===== config.mk =====
export PLATFORM = asap7
export DESIGN_NAME = my_cpu
export DESIGN_NICKNAME = d
export VERILOG_FILES = /design/src/rtl/my_cpu.sv
export SDC_FILE = /design/constraint.sdc
export NUM_CORES = 1
export LEC_CHECK = 0
export ABC_AREA = 0
export ABC_CLOCK_PERIOD_IN_PS = 725
export BUFFER_PORTS_ARGS = -buffer_cell BUFx2_ASAP7_75t_R
export CORE_MARGIN = 2
export CORE_UTILIZATION = 48
export CORNER = BC
export CTS_CLUSTER_DIAMETER = 5
export DETAILED_ROUTE_END_ITERATION = 10
export GPL_ROUTABILITY_DRIVEN = 0
export HOLD_SLACK_MARGIN = 2.0
export PLACE_DENSITY = 0.71
export SYNTH_ARGS = -nofsm -noshare
export SYNTH_HDL_FRONTEND = slang
export SYNTH_SLANG_ARGS = --single-unit

===== constraint.sdc =====
# times in ps, capacitances in fF
create_clock -name clk -period 725 [get_ports clk]
set_input_delay 72.5 -clock clk [delete_from_list [all_inputs] [get_ports clk]]
set_output_delay 72.5 -clock clk [all_outputs]
set_load 10 [all_outputs]

===== src/rtl/my_cpu.sv =====
// my_cpu: single-cycle Hack CPU core.
// Decodes A- and C-instructions, drives the ALU control bits, computes the
// ALU result and its zr/ng flags, and holds the A, D and PC registers.
//
// RAM strobe: writeM is a one-cycle write strobe with no ready back-pressure.
// RAM captures outM at addressM on the rising edge where writeM=1. inM is
// read combinationally in the same cycle. When stall=1 or reset=1, writeM is
// forced low and no register updates, so no write can be issued.
module my_cpu #(
  parameter int PC_WIDTH = 15
) (
  input  logic                clk,
  input  logic                reset,
  input  logic [15:0]         instruction,
  input  logic [15:0]         inM,
  input  logic                stall,
  output logic [15:0]         outM,
  output logic                writeM,
  output logic [PC_WIDTH-1:0] addressM,
  output logic [PC_WIDTH-1:0] pc
);

  // Architectural registers.
  logic [15:0]         a_q, a_d;
  logic [15:0]         d_q, d_d;
  logic [PC_WIDTH-1:0] pc_q, pc_d;

  // Decoded instruction fields.
  logic is_c;
  logic sel_m;
  logic zx, nx, zy, ny, fn, no;
  logic dst_a, dst_d, dst_m;
  logic jlt, jeq, jgt;

  // ALU datapath.
  logic [15:0] x_zx, x_nx, y_sel, y_zy, y_ny, alu_f, alu_out;
  logic        zr, ng, take;
  logic        exec_en;

  // Bits 14:13 of a C-instruction carry no meaning.
  logic unused_bits;
  assign unused_bits = ^instruction[14:13];

  // Field decode.
  always_comb begin
    is_c  = instruction[15];
    sel_m = instruction[12];
    zx    = instruction[11];
    nx    = instruction[10];
    zy    = instruction[9];
    ny    = instruction[8];
    fn    = instruction[7];
    no    = instruction[6];
    dst_a = instruction[5];
    dst_d = instruction[4];
    dst_m = instruction[3];
    jlt   = instruction[2];
    jeq   = instruction[1];
    jgt   = instruction[0];
  end

  // Hack ALU: x=D, y=A or M, preprocess, add/and, optional final invert.
  always_comb begin
    x_zx    = zx ? 16'h0000 : d_q;
    x_nx    = nx ? ~x_zx : x_zx;
    y_sel   = sel_m ? inM : a_q;
    y_zy    = zy ? 16'h0000 : y_sel;
    y_ny    = ny ? ~y_zy : y_zy;
    alu_f   = fn ? (x_nx + y_ny) : (x_nx & y_ny);
    alu_out = no ? ~alu_f : alu_f;
  end

  // Flags and jump decision; ng is the two's-complement sign (MSB).
  always_comb begin
    zr   = (alu_out == 16'h0000);
    ng   = alu_out[15];
    take = is_c & ((jlt & ng) | (jeq & zr) | (jgt & ~zr & ~ng));
  end

  // Outputs to data RAM; addressM reflects A before this cycle's update.
  always_comb begin
    exec_en  = ~stall & ~reset;
    outM     = alu_out;
    writeM   = is_c & dst_m & exec_en;
    addressM = a_q[PC_WIDTH-1:0];
    pc       = pc_q;
  end

  // Next-state: A/D loads and PC sequencing; jump target uses the old A.
  always_comb begin
    a_d  = a_q;
    d_d  = d_q;
    pc_d = pc_q + 1'b1;
    if (!is_c) begin
      a_d = {1'b0, instruction[14:0]};
    end else begin
      if (dst_a) a_d = alu_out;
      if (dst_d) d_d = alu_out;
      if (take)  pc_d = a_q[PC_WIDTH-1:0];
    end
  end

  // Register update; stall holds everything, reset clears asynchronously.
  always_ff @(posedge clk or posedge reset) begin
    if (reset) begin
      a_q  <= '0;
      d_q  <= '0;
      pc_q <= '0;
    end else if (!stall) begin
      a_q  <= a_d;
      d_q  <= d_d;
      pc_q <= pc_d;
    end
  end

endmodule


# After elaboration in Yosys (flattened, before gate mapping)
# Cells that the tools add are included.
[totals]
ff_bits = 47
output_inout_bits = 47
word_cells = 38
[classes]
mux = 11
n_reduce_logical = 3
n_bitwise = 18
add_sub_neg = 2
n_eq_ne = 1
[op_table]
columns = ["cell", "n"]
rows = [
  ["2-to-1 mux 16 bit", 9],
  ["NOT 16 bit", 3],
  ["2-to-1 mux 15 bit", 2],
  ["adder 16 bit", 1],
  ["AND 16 bit", 1],
  ["logical NOT 16 bit", 1],
  ["adder 15 x 1 -> 15 bit, second input constant", 1],
  ["AND 1 bit", 8],
  ["NOT 1 bit", 4],
  ["AND reduction 3 bit", 1],
  ["inequality test 2 bit, second input constant", 1],
  ["bitwise OR 1 bit", 2],
  ["AND reduction 2 bit", 1],
]

# Logic depth before layout (Yosys ltp)
# Gate-level depths: netlist (run 1).
[depth]
word_depth = 16
depth_mapped = 24
ltp_nobuf = 19

# Worst setup path after synthesis (run 1)
# No wires, ideal clock.
[synth_timing]
kind = "in2reg"
start = "input port instruction[8]"
end = "register pc_q[6], in the netlist pc[6]"
cell_stages = 23
arrival_time_ps = 576.9
path_slack_ps = 133.2
path_buffers = 5
cell_sequence = "BUFx3 INVx1 BUFx3 XNOR2x2 INVx1 FAx1 OR3x1 AO21x1 AND5x1 AOI22x1 OA211x2 OA211x2 BUFx2 AO21x1 AO211x2 OR4x1 BUFx2 OR4x1 OA21x2 OA31x2 BUFx4f NAND3x1 OA211x2"
[synth_via]
elab_chain_len = 13
word_cells_on_any_way = 18
cone_classes = "add/sub: 1; mux: 5; bitwise: 11; reduce/logical: 1"
[synth_lines]
columns = ["element", "line_no", "text"]
rows = [
  ["start, declared", "14", "input logic [15:0] instruction,"],
  ["2-to-1 mux 16 bit (*)", "68", "y_ny = ny ? ~y_zy : y_zy;"],
  ["adder 16 bit or AND 16 bit (tied branches)", "69", "alu_f = fn ? (x_nx + y_ny) : (x_nx & y_ny);"],
  ["2-to-1 mux 16 bit (*)", "69", ""],
  ["NOT 16 bit", "70", "alu_out = no ? ~alu_f : alu_f;"],
  ["2-to-1 mux 16 bit (*)", "70", ""],
  ["via outM[10]", "17", "output logic [15:0] outM,"],
  ["logical NOT 16 bit (*)", "75", "zr = (alu_out == 16'h0000);"],
  ["NOT 1 bit", "77", "take = is_c & ((jlt & ng) | (jeq & zr) | (jgt & ~zr & ~ng));"],
  ["AND 1 bit (2 in a row)", "77", ""],
  ["bitwise OR 1 bit (*)", "77", ""],
  ["AND 1 bit (*)", "77", ""],
  ["2-to-1 mux 15 bit (*)", "99", "if (take) pc_d = a_q[PC_WIDTH-1:0];"],
  ["2-to-1 mux 15 bit (*)", "94", "if (!is_c) begin"],
  ["end signal, assigned", "112", "pc_q <= pc_d;"],
  ["end, declared", "26", "logic [PC_WIDTH-1:0] pc_q, pc_d;"],
]
# The timed path passes the listed nets; every way through them passes the cells marked *.
# A chain may end at the register's enable or synchronous reset.

# Worst setup path in the final report (run 1)
[layout_timing]
start = "input port instruction[9]"
end = "register pc_q[2], in the netlist pc[2]"
[layout_via]
elab_chain_len = 15
word_cells_on_any_way = 20
cone_classes = "add/sub: 1; mux: 6; bitwise: 12; reduce/logical: 1"
[layout_lines]
columns = ["element", "line_no", "text"]
rows = [
  ["2-to-1 mux 16 bit (*)", "67", "y_zy = zy ? 16'h0000 : y_sel;"],
  ["NOT 16 bit", "68", ""],
  ["2-to-1 mux 16 bit (*)", "68", ""],
  ["adder 16 bit or AND 16 bit (tied branches)", "69", ""],
  ["2-to-1 mux 16 bit (*)", "69", ""],
  ["NOT 16 bit", "70", ""],
  ["2-to-1 mux 16 bit (*)", "70", ""],
  ["logical NOT 16 bit", "75", ""],
  ["NOT 1 bit", "77", ""],
  ["AND 1 bit (2 in a row)", "77", ""],
  ["bitwise OR 1 bit (*)", "77", ""],
  ["AND 1 bit (*)", "77", ""],
  ["2-to-1 mux 15 bit (*)", "99", ""],
  ["2-to-1 mux 15 bit (*)", "94", ""],
]
# Mark *: on every way between the ends. The rest lies on a longest branch, timed or not.

==> key figures, run 1 <==
STA
  – Period minus WS final: 599 ps
  – RSZ-0062 raised after global routing: no
  – Slew @ Worst Pin: 212 ps
  – Relative slew margins: 33.9%
  – TNS Setup: 0 ps
  – Endpoints failing setup: 0
  – Clk_skew: 4.97 ps
  – Max-slew violations: 0
  – Final hold vios: 0
  – Fin crit share: 82.6%
  – Max Freq: 1670 MHz

Logic synthesis
  – Simple-gate share of the synthesized area: 30.1%
  – Largest area contributor in the netlist: DFFASRHQNx1
  – Syn_area_per_cell: 0.122 um2
  – Compound-Gate Fraction of Synth Area: 24.4%
  – Synth area leaders: DFFASRHQNx1, XNOR2x2, AO21x1
  – Netlist Area Pre-Place: 80.6 um2
  – Area share of fa/ha/maj cells after synthesis: 1.72%
  – Synth Flop Type: DFFASRHQNx1
  – Post-synthesis xor/xnor area fraction: 13.3%
  – #FFs+latches synth: 47
  – Synth Warn #: 1
  – Syn Inst Count: 661
  – Post-synth top area share: 22.1%
  – Sequential share of the synthesized area: 22.1%
  – Combinational family with the most area after synthesis: simple AND/OR/NAND/NOR gates
  – Ys async rst share: 100%
  – Synth unique cells: 40

Route
  – DR top layer: M5
  – M3 Routed Length: 935 um
  – Drt wl/cell: 2.31 um
  – Post-DR vias/cell: 7.57
  – TritonRoute pass-1 iters: 4
  – Antenna-violating nets left: 0
  – Detailed Route WL: 1950 um
  – DRC: 0
  – Wire length on M2: 732 um
  – M4 WL: 219 um
  – Routed via count: 6365
  – DRT iter0 DRCs: 172

Clock network
  – Sink Count: 47
  – Total CTS buffers: 5
  – Clock buffer depth: 2
  – CTS tree: built
  – Post-CTS setup buffer count: 0
  – Hold_buf cts: 0
  – CTS clk-pin slew, worst paths: 22 ps
  – Clock Tree Root: BUFx4
  – Worst-skew pair later-pin latency: 48 ps
  – Post_cts resized: 0
  – H-tree depth: 2

Critical path
  – CP max stage delay: 47 ps
  – Worst R2R Path Depth: 19
  – Max FO, Critical Path: 30
  – Crit path top cell by count: OA211x2
  – CP Data Required Time: 760 ps
  – CP max stage cell: OA31x2
  – WP depth: 20
  – Crit path cell chain: BUFx2 -> INVx1 -> OA211x2 -> OR4x1 -> INVx1 -> FAx1 -> OR3x1 -> AO21x1 -> AND5x1 -> AOI22x1 -> OA211x2 -> OA211x2 -> OR2x2 -> XNOR2x2 -> OR5x1 -> OR4x1 -> OA21x2 -> OA31x2 -> NAND3x1 -> OA211x2
  – Critical path class: input pin to register
  – Crit path capture type: register
  – Worst path top cell family by delay: compound AO/OA/AOI/OAI gates
  – Worst path bufs/invs: 3
  – CP arrival: 634 ps
  – Nature of the critical path startpoint: input pin

Global route
  – Largest net degree at the start of global routing: 49
  – First-pass GRT wire length: 2980 um
  – GRT Total Usage: 8.05%
  – Vias in the first global route: 5684
  – Remaining Overflow, GRT: 0

Place
  – Cell Area, Placed: 87.5 um2
  – Post-detail-place hpwl: 1500 um
  – PortBufs: 81

Pwr
  – Pleak: 51.6 nW
  – Pwr dens: 8610 nW/um2
  – Worst vdd ir: 1790 uV
  – Final Power: 0.000761 W

Finish
  – Share of cells above drive strength 1: 38.7%
  – Area Growth Syn to Fin: 9.60%
  – Layout Nets: 782
  – Ant diodes: 0
  – Finished Cell Area: 88.4 um2
  – Layout fillers: 896

Job
  – MaxCap Viol Count: 0

Floorplanning
  – Die Y: 17.0 um
  – Top Ports: 82
  – Total core area: 164 um2
  – Initial Util: 49.2%
  – Die Area: 288 um2
  – Std cell rows: 47
  – Die Span X: 17.0 um

Hold path
  – Hold path cells: 1
  – Hold Path Class: register to register

Run status
  – Run status: completed
-- worst reg2reg max path: cells and delay by family, from the launching register on --
family                     cells  stage delay (ps)
xor gates and xnor gates       1               28
and+or+nand+nor                8              234
adders and majority gates      1               29
DFF                            1               53
AOI/OAI and AO/OA              8              209
buffers and inverters          1               13
-- cells in the mapped netlist (2+ instances only) --
| master | count |
|---|---|
| AND3x1 | 24 |
| AND2x2 | 25 |
| NOR2x1 | 39 |
| OA211x2 | 33 |
| BUFx6f | 3 |
| XNOR2x2 | 64 |
| XOR2x2 | 2 |
| AO211x2 | 3 |
| AO221x1 | 3 |
| AO32x1 | 2 |
| AO21x1 | 65 |
| INVx1 | 57 |
| AO22x1 | 3 |
| AND4x1 | 3 |
| OR5x1 | 4 |
| NAND3x1 | 14 |
| OR4x1 | 12 |
| AOI211x1 | 12 |
| OAI21x1 | 8 |
| AOI22x1 | 2 |
| AOI21x1 | 15 |
| NOR3x1 | 10 |
| OA21x2 | 22 |
| DFFASRHQNx1 | 47 |
| OR2x2 | 33 |
| MAJx2 | 9 |
| BUFx3 | 4 |
| OA31x2 | 2 |
| BUFx2 | 45 |
| NAND2x1 | 51 |
| OR3x1 | 36 |
-- cells by family (layout without fill, tap and decap cells) --
group | count (synthesis) | count (layout)
compound gates | 173 | 173
xor+xnor | 67 | 67
fa+ha+maj | 10 | 10
buf+inv | 110 | 150
flops | 47 | 47
other cells | 1 | 47
simple gates | 253 | 253
-- placed cells by master (no fill, tap or decap), types with 4 or more instances in the layout --
cell type     n
BUFx2        81
AO21x1       65
XNOR2x2      64
INVx1        57
NAND2x1      51
DFFASRHQNx1  47
TIEHIx1      47
NOR2x1       39
OR3x1        36
OR2x2        33
OA211x2      33
AND2x2       25
AND3x1       24
OA21x2       22
AOI21x1      15
NAND3x1      14
AOI211x1     12
OR4x1        12
NOR3x1       10
MAJx2         9
OAI21x1       8
BUFx4         5
OR5x1         4
BUFx3         4
-- registers in the layout (all words and copies together) (netlist names) --
name and cells:
a_q 16, d_q 16, pc 15
-- routing by layer --
layer | GRT usage [%] | vias to the layer above
M7 | 0 | -
M3 | 16.0 | 432
M2 | 18.7 | 3506
M6 | 0 | 0
M5 | 1.68 | 0
M4 | 2.61 | 57
M1 | - | 2370
-- power by group --
part | switching (W) | internal [W]
logic | 0.000311 | 0.000213
clock network | 0.0000376 | 0.0000279
registers | 0.0000391 | 0.000131
total | 0.000388 | 0.000373
-- stage by stage --
step | std cells | worst slack, ps | utilization [%] | hold slack [ps]
2_1_floorplan | 707 | 133 | - | 42.0
3_3_place_gp | 833 | 100 | 53.4 | 44.2
3_5_place_dp | 833 | 92.3 | 53.4 | 44.4
4_1_cts | 841 | 140 | 54.0 | 44.4
5_1_grt | 841 | 116 | 54.0 | 44.7
6_report | 841 | 126 | 54.0 | 45.0
-- final timing paths --
path                                startpoint  endpoint  slack [ps]
worst max-delay path            instruction[9]     pc[2]         126
worst min-delay path                    a_q[0]    a_q[0]          45
worst max register to register          a_q[0]     pc[2]         149
worst min register to register          a_q[0]    a_q[0]          45
max in group asynchronous                reset     pc[8]         638
min in group asynchronous                reset    pc[12]          55
-- layout make-up --
cell class / count / area [um2] / area share (%)
clock buffers: 6 / 0.744 / 0.841
clock inverters: 2 / 0.175 / 0.198
inverters: 57 / 2.49 / 2.82
multi-input cells: 503 / 56.1 / 63.5
flip-flops and latches: 47 / 17.8 / 20.2
well taps: 94 / 2.74 / 3.10
tie cells: 47 / 2.06 / 2.33
repair buffers: 85 / 6.25 / 7.08
No activity file was read; power rests on OpenSTA's default activity.
==> run 2: changes to the inputs <==
Settings changed: ABC_CLOCK_PERIOD_IN_PS 725 to 540, PLACE_DENSITY 0.71 to 0.73.
Clock period 725 ps to 540 ps, I/O delays scaled along.
==> run 2 against run 1 <==
Against the previous run: register-to-register slack worse by 130 ps; global-route usage hardly changed; die area stayed put; worst setup slack worse by 110 ps; worst hold slack worse by 18 ps; count of clock-buffer cells in the layout stayed put; largest power group unchanged.
==> key figures, run 2 (synthesized netlist as in run 1, its figures left out) <==
Run status
  – Run status: completed (unchanged)

Pwr
  – P_int: 0.000509 W (was 0.000373 W)
  – Flop pwr share: 22.3% (was 22.4%)
  – Clock share of power: 8.1% (was 8.6%)
  – Pleak: 52.9 nW (was 51.6 nW)
  – Switching power share of the total: 50.7% (was 51.0%)
  – Comb power frac: 69.6% (was 69.0%)
  – Net switching power: 0.000524 W (was 0.000388 W)
  – Worst vdd ir: 2220 uV (was 1790 uV)
  – Pwr dens: 11500 nW/um2 (was 8610 nW/um2)

Route
  – Post-DR vias/cell: 7.41 (was 7.57)
  – DRT iter0 DRCs: 125 (was 172)
  – Antenna-violating nets left: 0 (unchanged)
  – Drt wl/cell: 2.25 um (was 2.31 um)
  – TritonRoute pass-1 iters: 4 (unchanged)
  – DRC: 0 (unchanged)
  – Routed via count: 6359 (was 6365)
  – Detailed Route WL: 1930 um (was 1950 um)

Critical path
  – Max FO, Critical Path: 12 (was 30)
  – CP Data Required Time: 582 ps (was 760 ps)
  – Nature of the critical path startpoint: register (was input pin)
  – CP arrival: 564 ps (was 634 ps)
  – FF-to-FF setup slack: 19 ps (was 149 ps)
  – Critical path class: register to register (was input pin to register)
  – Crit path capture type: register (unchanged)

Place
  – Post-placement setup slack: 4.55 ps (was 92.3 ps)
  – Cell Area, Placed: 89.1 um2 (was 87.5 um2)
  – Post-detail-place hpwl: 1510 um (was 1500 um)
  – PortBufs: 81 (unchanged)

Finish
  – Commonest non-fill, non-tap cell in the layout: BUFx2 (unchanged)
  – Layout Utilization: 54.9% (was 54.0%)
  – Area Growth Syn to Fin: 11.6% (was 9.60%)
  – Finished Cell Area: 89.9 um2 (was 88.4 um2)
  – Share of cells above drive strength 1: 40.3% (was 38.7%)
  – Most frequent cells in the layout: BUFx2, AO21x1, XNOR2x2 (unchanged)
  – Layout fillers: 883 (was 896)
  – Layout Nets: 799 (was 782)
  – Ant diodes: 0 (unchanged)

STA
  – Hold WS: 27.3 ps (was 45.0 ps)
  – Clk_skew: 3.07 ps (was 4.97 ps)
  – Final hold vios: 0 (unchanged)
  – RSZ-0062 raised after global routing: no (unchanged)
  – Endpoints failing setup: 0 (unchanged)
  – Slew @ Worst Pin: 142 ps (was 212 ps)
  – Relative slew margins: 55.6% (was 33.9%)
  – Max Freq: 1920 MHz
  – Final WS setup: 18.8 ps (was 126 ps)
  – Fin crit share: 96.5%
  – Period minus WS final: 521 ps
  – Max-slew violations: 0 (unchanged)

Clock network
  – CTS clk-pin slew, worst paths: 22 ps (about the same)
  – Post-CTS setup buffer count: 0 (unchanged)
  – Worst-skew pair later-pin latency: 46 ps (was 48 ps)
  – Clock buffer depth: 2 (unchanged)
  – Post_cts resized: 0 (unchanged)
  – Total CTS buffers: 5 (unchanged)
  – Clock Tree Root: BUFx4 (unchanged)
  – H-tree depth: 2 (unchanged)
  – Sink Count: 47 (unchanged)
  – Hold_buf cts: 0 (unchanged)
  – CTS tree: built (unchanged)

Floorplanning
  – Total core area: 164 um2 (unchanged)
  – Std cell rows: 47 (unchanged)
  – Die Span X: 17.0 um (unchanged)
  – Die Area: 288 um2 (unchanged)
  – Initial Util: 49.2% (unchanged)
  – Top Ports: 82 (unchanged)
  – Die Y: 17.0 um (unchanged)

Global route
  – M2 Resource Use GR: 18.5% (was 18.7%)
  – Global route hottest layer: M2 (unchanged)
  – Remaining Overflow, GRT: 0 (unchanged)
  – First-pass GRT wire length: 3010 um (was 2980 um)
  – GRT Total Usage: 8.06% (was 8.05%)
  – M3 GRT Util: 16.1% (was 16.0%)
  – Vias in the first global route: 5815 (was 5684)
  – M4 Track Usage GR: 2.02% (was 2.61%)
  – Largest net degree at the start of global routing: 49 (unchanged)

Job
  – MaxCap Viol Count: 0 (unchanged)

Hold path
  – Hold Path Class: input pin to register (was register to register)
run 2: changes by cell type in the layout (fill, tap and decap cells not counted), sizes merged:
cell | previous run | this run
BUF | 91 | 108
run 2: metal layers:
| layer | routed length [um] | share of wire, % |
|---|---|---|
| M5 | 77 | 4.0 |
| M3 | 916 | 47 |
| M6 | 0 | 0 |
| M7 | 0 | 0 |
| M2 | 711 | 37 |
| M4 | 225 | 12 |
run 2: final timing paths:
| kind | cells past startpoint | start | end |
|---|---|---|---|
| min in group asynchronous | 3 | reset | pc[12] |
| max | 21 | a_q[0] | pc[13] |
| min reg2reg | 1 | a_q[7] | a_q[7] |
| max reg2reg | 21 | a_q[0] | pc[13] |
| max in group asynchronous | 3 | reset | d_q[0] |
| min | 2 | instruction[5] | a_q[15] |
run 2: metrics by stage:
stage	power [W]	instances	TNS, ps
final	0.00103	858	0
after global routing	0.00107	858	0
after CTS	0.00103	858	0
after detailed placement	0.000952	850	0
after global placement	0.000945	850	0
after floorplan	0.000847	707	-65.5
run 2: final cells by class:
cell class,count,area (um2),share of cell area [%]
clock buffer,6,0.685,0.762
clock inverter,2,0.190,0.211
tie,47,2.06,2.29
multi-input combinational,503,56.1,62.4
sequential,47,17.8,19.8
tap,94,2.74,3.05
timing repair buffer,102,7.80,8.67
inverter,57,2.51,2.79
run 2: power groups by stage:
stage	registers [W]	logic, W	clock network [W]
after floorplan	0.000226	0.000622	0
after global placement	0.000232	0.000713	0
after detailed placement	0.000233	0.000718	0
after CTS	0.000230	0.000720	0.0000846
after global routing	0.000233	0.000744	0.0000881
final	0.000230	0.000719	0.0000840
run 2: worst max-delay path, cell delays in order (launching register included):
cell and delay, ps:
DFFASRHQNx1 58, NOR2x2 17, OA211x2 25, OR4x1 26, INVx1 11, FAx1 23
BUFx3 22, OR3x1 20, AND5x1 23, AOI22x1 17, OA211x2 27, OA211x2 27
BUFx3 18, AOI211x1 12, AO21x1 18, OR4x1 29, OR4x1 31, OA21x2 21
OA31x2 19, BUFx3 24, AO21x1 20, OA211x2 25
==> run 3: changes to the inputs <==
Settings changed: BUFFER_PORTS_ARGS -buffer_cell BUFx2_ASAP7_75t_R to unset, CTS_CLUSTER_DIAMETER 5 to unset, DONT_BUFFER_PORTS set to 1, PLACE_DENSITY 0.73 to 0.69, TNS_END_PERCENT set to 50.
==> run 3 against run 2 <==
Against the previous run: die area unchanged; critical path depth down 1; sequential power is essentially flat; via count down 4.5%; global-route usage decreased by 0.21 points; non-clock buffer count is 84 lower; utilization down 3.8 points; combinational power down 8.5%; maximum frequency is 1.9% lower; sequential cell count unchanged; critical path type unchanged; largest power group unchanged.
==> key figures, run 3 (synthesized netlist as in run 1, its figures left out) <==
Clock network
  – CTS tree: built (unchanged)
  – H-tree depth: 2 (unchanged)
  – Sink Count: 47 (unchanged)
  – Worst-skew pair later-pin latency: 47 ps (was 46 ps)
  – Total CTS buffers: 5 (unchanged)
  – Post-CTS setup buffer count: 0 (unchanged)
  – Clock buffer depth: 2 (unchanged)
  – Clock Tree Root: BUFx4 (unchanged)
  – Post_cts resized: 0 (unchanged)
  – CTS clk-pin slew, worst paths: 22 ps (about the same)
  – Hold_buf cts: 0 (unchanged)

Route
  – DRC: 0 (unchanged)
  – Detailed Route WL: 1920 um (was 1930 um)
  – DRT iter0 DRCs: 153 (was 125)
  – Routed via count: 6074 (was 6359)
  – Antenna-violating nets left: 0 (unchanged)
  – Post-DR vias/cell: 7.85 (was 7.41)
  – TritonRoute pass-1 iters: 4 (unchanged)
  – Drt wl/cell: 2.48 um (was 2.25 um)

Finish
  – Area of the multi-input gates: 56.1 um2 (unchanged)
  – Layout Nets: 715 (was 799)
  – Share of cells above drive strength 1: 32.9% (was 40.3%)
  – Finished Cell Area: 83.8 um2 (was 89.9 um2)
  – Ant diodes: 0 (unchanged)
  – Commonest non-fill, non-tap cell in the layout: AO21x1 (was BUFx2)
  – Final cell count without fillers: 774 (was 858)
  – Most frequent cells in the layout: AO21x1, XNOR2x2, INVx1 (was BUFx2, AO21x1, XNOR2x2)
  – Area Growth Syn to Fin: 3.91% (was 11.6%)
  – Storage element area: 17.8 um2 (unchanged)
  – Layout fillers: 814 (was 883)

Hold path
  – Hold path cells: 1 (was 2)
  – Hold Path Class: input pin to register (unchanged)

Critical path
  – Max FO, Critical Path: 30 (was 12)
  – CP Data Required Time: 572 ps (was 582 ps)
  – Crit path cell chain: NOR2x2 -> OA211x2 -> OR4x1 -> INVx1 -> FAx1 -> BUFx3 -> OR4x1 -> AND5x1 -> AOI22x1 -> OA211x2 -> OA211x2 -> OR2x2 -> XNOR2x2 -> OR5x1 -> OR4x1 -> OA21x2 -> OA31x2 -> BUFx6f -> NAND3x1 -> OA211x2 (was NOR2x2 -> OA211x2 -> OR4x1 -> INVx1 -> FAx1 -> BUFx3 -> OR3x1 -> AND5x1 -> AOI22x1 -> OA211x2 -> OA211x2 -> BUFx3 -> AOI211x1 -> AO21x1 -> OR4x1 -> OR4x1 -> OA21x2 -> OA31x2 -> BUFx3 -> AO21x1 -> OA211x2)
  – CP max stage cell: DFFASRHQNx1 (unchanged)
  – Worst R2R Path Depth: 20 (was 21)
  – CP arrival: 563 ps (was 564 ps)
  – Nature of the critical path startpoint: register (unchanged)
  – CP max stage delay: 57 ps (was 58 ps)
  – Critical path class: register to register (unchanged)
  – Crit path top cell by count: OA211x2 (unchanged)
  – Crit path capture type: register (unchanged)

Global route
  – Largest net degree at the start of global routing: 49 (unchanged)
  – GRT Total Usage: 7.85% (was 8.06%)
  – Remaining Overflow, GRT: 0 (unchanged)
  – First-pass GRT wire length: 2890 um (was 3010 um)
  – Vias in the first global route: 5394 (was 5815)

Place
  – Cell Area, Placed: 82.6 um2 (was 89.1 um2)
  – Post-detail-place hpwl: 1490 um (was 1510 um)
  – Post-placement setup slack: 9.74 ps (was 4.55 ps)
  – Placed instance count: 762 (was 850)
  – PortBufs: 0 (was 81)

STA
  – Final hold vios: 0 (unchanged)
  – Fin crit share: 98.4% (was 96.5%)
  – Slew @ Worst Pin: 218 ps (was 142 ps)
  – Relative slew margins: 31.9% (was 55.6%)
  – Max Freq: 1880 MHz (was 1920 MHz)
  – TNS Setup: 0 ps (unchanged)
  – RSZ-0062 raised after global routing: no (unchanged)
  – Clk_skew: 4.36 ps (was 3.07 ps)
  – Period minus WS final: 531 ps (was 521 ps)
  – Endpoints failing setup: 0 (unchanged)
  – Final WS setup: 8.82 ps (was 18.8 ps)
  – Max-slew violations: 0 (unchanged)

Floorplanning
  – Std cell rows: 47 (unchanged)
  – Die Area: 288 um2 (unchanged)
  – Top Ports: 82 (unchanged)
  – Initial Util: 49.2% (unchanged)
  – Die Y: 17.0 um (unchanged)
  – Total core area: 164 um2 (unchanged)
  – Die Span X: 17.0 um (unchanged)

Pwr
  – Worst vdd ir: 2670 uV (was 2220 uV)
  – Pwr dens: 11600 nW/um2 (was 11500 nW/um2)
  – Pleak: 49.2 nW (was 52.9 nW)

Job
  – MaxCap Viol Count: 0 (unchanged)

Run status
  – Run status: completed (unchanged)
[run 3: cell types whose count changed in the layout (fill, tap and decap cells not counted), sizes merged]
cell and delta:
BUF -84
[run 3: critical path, delay by kind of cell, from the launching register on]
family	cells	cell delay (ps)
adders and majority gates	1	23
AOI/OAI and AO/OA	7	160
buffers and inverters	3	54
DFF	1	57
and+or+nand+nor	8	187
xor gates and xnor gates	1	25
[run 3: layout make-up]
| type | count | share of cell area (%) |
|---|---|---|
| Clock inverter | 2 | 0.226 |
| Multi-Input combinational cell | 503 | 67.0 |
| Tie cell | 47 | 2.45 |
| Tap cell | 94 | 3.27 |
| Timing Repair Buffer | 18 | 1.95 |
| Sequential cell | 47 | 21.3 |
| Inverter | 57 | 2.99 |
| Clock buffer | 6 | 0.818 |
[run 3: final timing paths]
check                                from      end  slack (ps)
max                                a_q[0]   pc[12]           9
min                        instruction[5]  a_q[15]          10
max reg2reg                        a_q[0]   pc[12]           9
min reg2reg                       a_q[11]  a_q[11]          48
max in group asynchronous           reset   d_q[0]         483
min in group asynchronous           reset   pc[11]          24
[run 3: routing by layer]
| layer | routed length, um | track usage [%] | vias up | part of all wire (%) |
|---|---|---|---|---|
| M1 | - | - | 2237 | - |
| M2 | 674 | 17.5 | 3348 | 35 |
| M3 | 923 | 15.4 | 435 | 48 |
| M4 | 250 | 3.03 | 54 | 13 |
| M5 | 73 | 2.24 | 0 | 3.8 |
| M6 | 0 | 0 | 0 | 0 |
| M7 | 0 | 0 | - | 0 |
[run 3: power by group]
part | switching, W | total (W) | internal (W)
registers | 0.0000533 | 0.000230 | 0.000176
clock network | 0.0000497 | 0.0000832 | 0.0000335
logic | 0.000398 | 0.000658 | 0.000260
total | 0.000501 | 0.000971 | 0.000470
[run 3: per-stage QoR]
step | hold WS [ps] | power [W] | util (%)
floorplan | 45.1 | 0.000847 | -
global placement | 48.1 | 0.000879 | 50.4
detailed placement | 47.9 | 0.000886 | 50.4
CTS | 9.38 | 0.000968 | 50.9
global route | 8.16 | 0.00100 | 51.2
finish | 10.4 | 0.000971 | 51.2
